File: config.mk
export PLATFORM = ihp-sg13g2
export DESIGN_NAME = operand_select_stage
export DESIGN_NICKNAME = d
export VERILOG_FILES = /design/src/rtl/operand_select_stage.sv
export SDC_FILE = /design/constraint.sdc
export NUM_CORES = 1
export LEC_CHECK = 0
export BUFFER_PORTS_ARGS = -buffer_cell sg13g2_buf_2
export CORE_MARGIN = 20
export CORE_UTILIZATION = 55
export CTS_BUF_LIST = sg13g2_buf_4 sg13g2_buf_8 sg13g2_buf_16
export CTS_CLUSTER_DIAMETER = 30
export CTS_CLUSTER_SIZE = 4
export DETAILED_ROUTE_END_ITERATION = 8
export PLACE_DENSITY_LB_ADDON = 0.1
export SLEW_MARGIN = 30
export SYNTH_ARGS = -nofsm -noshare
export SYNTH_HDL_FRONTEND = slang
export SYNTH_SLANG_ARGS = --single-unit
export TNS_END_PERCENT = 20
File: constraint.sdc
create_clock -name clk -period 12.7 [get_ports clk]
set_clock_uncertainty 0.1 [all_clocks]
set_input_delay 3.175 -clock clk [delete_from_list [all_inputs] [get_ports clk]]
set_output_delay 3.175 -clock clk [all_outputs]
set_load 0.01 [all_outputs]
File: src/rtl/operand_select_stage.sv
// Operand select stage: picks a vector or scalar source, places and masks it,
// and buffers the result in a 2-entry in-order FIFO.
module operand_select_stage #(
    parameter  int S     = 32,
    parameter  int LANES = 6,
    parameter  int NSRC  = 4,
    localparam int V     = S * LANES,
    localparam int SELW  = $clog2(NSRC)
) (
    input  logic                  clk,
    input  logic                  rst,
    input  logic                  in_valid,
    output logic                  in_ready,
    input  logic [V-1:0]          vec_in,
    input  logic [(NSRC-1)*S-1:0] scal_in,
    input  logic [SELW-1:0]       sel,
    input  logic                  bcast,
    input  logic [LANES-1:0]      lane_mask,
    output logic                  out_valid,
    input  logic                  out_ready,
    output logic [V-1:0]          out_data,
    output logic [SELW-1:0]       out_src,
    output logic [1:0]            occ,
    output logic                  sel_err
);

    logic [(1<<SELW)-1:0] legal;
    logic [S-1:0]         scalar;
    logic [S-1:0]         lane;
    logic [V-1:0]         opnd;

    logic [V-1:0]    data_q [2];
    logic [SELW-1:0] src_q  [2];
    logic            wr_q, wr_d;
    logic            rd_q, rd_d;
    logic [1:0]      occ_q, occ_d;
    logic            err_q, err_d;
    logic            push, pop;

    // Codes at or above NSRC exist only when NSRC is not a power of two
    always_comb begin
        for (int k = 0; k < (1 << SELW); k++) begin
            legal[k] = (k < NSRC);
        end
    end

    always_comb begin
        scalar = '0;
        for (int k = 1; k < NSRC; k++) begin
            if (sel == SELW'(k)) begin
                scalar = scal_in[(k-1)*S +: S];
            end
        end
    end

    always_comb begin
        opnd = '0;
        lane = '0;
        for (int i = 0; i < LANES; i++) begin
            if (sel == '0) begin
                lane = vec_in[i*S +: S];
            end else if (legal[sel] && (bcast || i == 0)) begin
                lane = scalar;
            end else begin
                lane = '0;
            end
            if (!lane_mask[i]) begin
                lane = '0;
            end
            opnd[i*S +: S] = lane;
        end
    end

    assign in_ready  = (occ_q != 2'd2) && !rst;
    assign out_valid = (occ_q != 2'd0);
    assign out_data  = data_q[rd_q];
    assign out_src   = src_q[rd_q];
    assign occ       = occ_q;
    assign sel_err   = err_q;

    assign push = in_valid && in_ready;
    assign pop  = out_valid && out_ready;

    always_comb begin
        occ_d = occ_q;
        wr_d  = wr_q ^ push;
        rd_d  = rd_q ^ pop;
        err_d = err_q | (push && !legal[sel]);
        unique case ({push, pop})
            2'b10:   occ_d = occ_q + 2'd1;
            2'b01:   occ_d = occ_q - 2'd1;
            default: occ_d = occ_q;
        endcase
    end

    always_ff @(posedge clk or posedge rst) begin
        if (rst) begin
            occ_q     <= '0;
            wr_q      <= 1'b0;
            rd_q      <= 1'b0;
            err_q     <= 1'b0;
            data_q[0] <= '0;
            data_q[1] <= '0;
            src_q[0]  <= '0;
            src_q[1]  <= '0;
        end else begin
            occ_q <= occ_d;
            wr_q  <= wr_d;
            rd_q  <= rd_d;
            err_q <= err_d;
            if (push) begin
                data_q[wr_q] <= opnd;
                src_q[wr_q]  <= sel;
            end
        end
    end

endmodule

* Yosys cells after proc, flatten, opt, wreduce, memory -nomap -nowiden
Index checks and enable logic that the tools add are counted.
Widths: inputs -> output; s select.
** Operators by class
- Eq/ne operators :: 6
- Magnitude comparators :: 4
- Bitwise logic cells :: 5
- Muxes and demuxes :: 32
- Add/sub/neg operators :: 2
- Reductions and logical operators :: 11
** Operators with widths (count)
- $mux 192 :: 4
- $mux 32 :: 17
- $bwmux 384 :: 1
- $demux 192 s1 :: 1
- $mux 2 :: 4
- $eq 2x2->1 const B :: 3
- $logic_and 1x1->1 :: 6
- $bwmux 4 :: 1
- $eq 2x1->1 const B :: 2
- $ge 2x2->1 const B :: 2
- $not 1->2 :: 2
- $pmux 2 s2 :: 1
- $reduce_bool 2->1 :: 2
- $lt 2x3->1 const B :: 1
- $add 2x1->2 const B :: 1
- $bmux 1 s2 :: 1
- $demux 2 s1 :: 1
- $logic_not 1->1 :: 2
- $logic_not 2->1 :: 1
- $lt 2x1->1 const B :: 1
- $ne 2x2->1 const B :: 1
- $sub 2x1->2 const B :: 1
- $xor 1x1->1 :: 2
- $mux 1 :: 1
- $or 1x1->1 :: 1
** Storage, ports and cells
- Output and inout port bits :: 199
- Register bits :: 393
- Input bits :: 301

* Longest topological paths before layout
- Depth after elaboration :: 8
- Mapped depth :: 9
- Mapped depth without buffers :: 4

* Least setup slack after synthesis
OpenSTA, ideal clock, no wires.
- Path type :: input port to output port
- Start :: in rst
- End :: out in_ready
- Arrival time :: 3.263 ns
- Path buffers :: 0
- Setup slack :: 6.162 ns
- Cell stages on the path :: 1
- Required time :: 9.425 ns
- Cell sequence :: nor2_1
** Between the ends
- Word-level cells in the longest chain between the ends :: 2
** Ends and longest elaborated chain
- start: declaration :: RTL line 11 : input logic rst,
- $logic_not 1->1 (no line)
- $logic_and 1x1->1 :: RTL line 74 : assign in_ready = (occ_q != 2'd2) && !rst;
- end: declaration :: RTL line 13 : output logic in_ready,
No other way between the ends.

* Worst setup path after layout
Ends and elaborated chain as after synthesis.

==> flow_summary.yaml <==
timing:
  drv_fanout: 1
  worst_slew_pin_slew_ns: 1.11
  fin_crit_sh_pct: 52.6
  holdWs_ns: 0.177
  setup_violations: 0
  fmax_ghz: 0.150
  slew_viol_final: 0
  fin_crit_ns: 6.68
  rsz0062_at_grt: "no"
  slew_headroom_pct: 55.8
  fin_ws_ns: 6.02
  setup_tns_ns: 0
  hold_viol_final: 0
logic_synthesis:
  ys_types: 25
  ys_top_cells_by_area: "dfrbpq_1, mux2_1, nand2_1, o21ai_1, and2_1"
  synth_top_area_share_pct: 51.2
  synth_seq_cells: 392
  synth_nets: 2378
  syn_inst: 2077
  yosysTopAreaCell: "dfrbpq_1"
  synth_area_um2: 37500
  ys_seq_area_share_pct: 51.2
  synth_area_per_cell_um2: 18.1
  yosysWarnings: 1
global_routing:
  grt_max_degree: 17
  gr-usage-all-layers_pct: 14.8
  antenna_found_initial: 3
  grt_pass1_wl_um: 150000
  grt_remaining_overflow: 0
  grt_pass1_vias: 18500
setup_path:
  cp_max_fo: 4
  arrival_ns: 3.41
  cpMostUsedCell: "buf_2"
  slowest_delay_ns: 0.10
  crit_chain: "buf_2 > nor2_1 > buf_2"
  critPathSlowestCell: "buf_2"
  worst-endpoint-required_ns: 9.43
  start_kind: "primary input"
  crit_path_end_kind: "output port"
  r2r_slack_ns: 10.31
  reg2reg_depth: 10
  critPathKind: "in -> out"
floorplanning:
  rows: 68
  start_util_pct: 56.0
  die_h_um: 301
  tap_cells: 0
  die_w_um: 301
  dieArea_um2: 90700
  ios: 500
  core-area_um2: 67000
cts:
  cts_tree: "done"
  postCtsSetupBuffers: 0
  ctsHoldBuffers: 0
  path_clk_slew_ns: 0.02
  cts.repair.resized: 0
  numCtsBuffers: 169
  htreeDepth: 5
  max-clock-path-buffers: 4
  root_buffer: "buf_8"
  insertion_delay_ns: 0.47
  cts_num_sinks: 392
route:
  dr.pass1.iters: 5
  wl_per_cell_um: 36.6
  viasPerCell: 6.35
  drt_iter0_drc: 1220
  routed-via-count: 18300
  drt_wl_total_um: 105000
  ant_nets: 0
  drcViolationCount: 0
layout:
  drive_above_1_share_pct: 24.5
  design_area_um2: 48300
  area_growth_pct: 28.8
  fillCellCount: 2928
  layout.nets: 3115
  layout_common_cells: "nand2_1, buf_2, dfrbpq_1"
  final_common_cell: "nand2_1"
run:
  drv_cap: 0
status:
  violations: "max-fanout violations"
  status: "finished with violations"
worst_hold_path:
  holdPathStages: 2
  hp-class: "reg -> reg"
power:
  vdd_ir_drop_max_mv: 2.00
  leakagePower_nw: 1610
  power_mw: 5.70
  p_per_area_nw_per_um2: 118
placement:
  globalplace.congestion: 0.571
  place_worst_setup_slack_ns: 6.01
  place_area_um2: 40700
  io_buffers: 498
  hpwlAfterDp_um: 79800
==> flip-flops by register name, indices dropped and copies added (netlist names) <==
name	count
data_q	384
rd_q	1
wr_q	1
src_q	4
occ	2
==> cell type report <==
type	instances	area (um^2)	area share [%]
flip-flops and latches	392	19200	39.7
multi-input cells	1483	15000	31.0
clock buffers	177	7310	15.1
repair buffers	764	6450	13.3
clock inverters	56	332	0.687
inverters	3	16.3	0.0338
tie cells	1	7.26	0.0150
diodes	1	5.44	0.0113
==> logic make-up after synthesis <==
kind of cell / share of synthesized area [%]
multiplexers: 12.7
XOR/XNOR: 0.0387
buffers and inverters: 8.78
other: 0.0194
AO/OA/AOI/OAI: 11.3
AND/OR/NAND/NOR: 16.0
flip-flops: 51.2
==> synth_stat cells, drive strengths merged <==
cell and number:
a21oi 3, a22oi 64, and2 195, buf 198, dfrbpq 392, inv 3
mux2 262, nand2 556, nand2b 1, nand3b 1, nor2 3, nor2b 4
nor3 3, o21ai 388, or2 1, or3 1, tielo 1, xnor2 1
==> worst paths after layout <==
check | from | to
min reg2reg | data_q[245] | data_q[245]
max reg2reg | occ[1] | data_q[71]
max | rst | in_ready
max in group asynchronous | rst | data_q[110]
min in group asynchronous | rst | data_q[363]
min | data_q[245] | data_q[245]
==> metal layers <==
layer / GRT usage, % / vias up / wire, um
Metal5: 0 / - / 164
Metal4: 0.317 / 19 / 4000
Metal3: 23.4 / 572 / 46600
Metal2: 36.8 / 8832 / 54600
Metal1: - / 8832 / -
==> report_power, final <==
group | internal [mW] | switching [mW] | total, mW
Combinational | 0.471 | 0.535 | 1.01
Clock | 1.84 | 0.617 | 2.46
Sequential | 2.12 | 0.105 | 2.23
Total | 4.44 | 1.26 | 5.70
==> per-stage QoR <==
| step | instances | utilization (%) |
|---|---|---|
| after global placement | 2643 | 60.7 |
| after CTS | 2876 | 72.1 |
| final | 2877 | 72.1 |
| after floorplan | 2077 | - |
| after global routing | 2876 | 72.1 |
| after detailed placement | 2643 | 60.7 |
==> critical path: cells and delay by family <==
kind / cells / cell delay (ns)
buffers and inverters: 2 / 0.17
and+or+nand+nor: 1 / 0.06
Note: power is estimated with default switching activity, not from simulation.
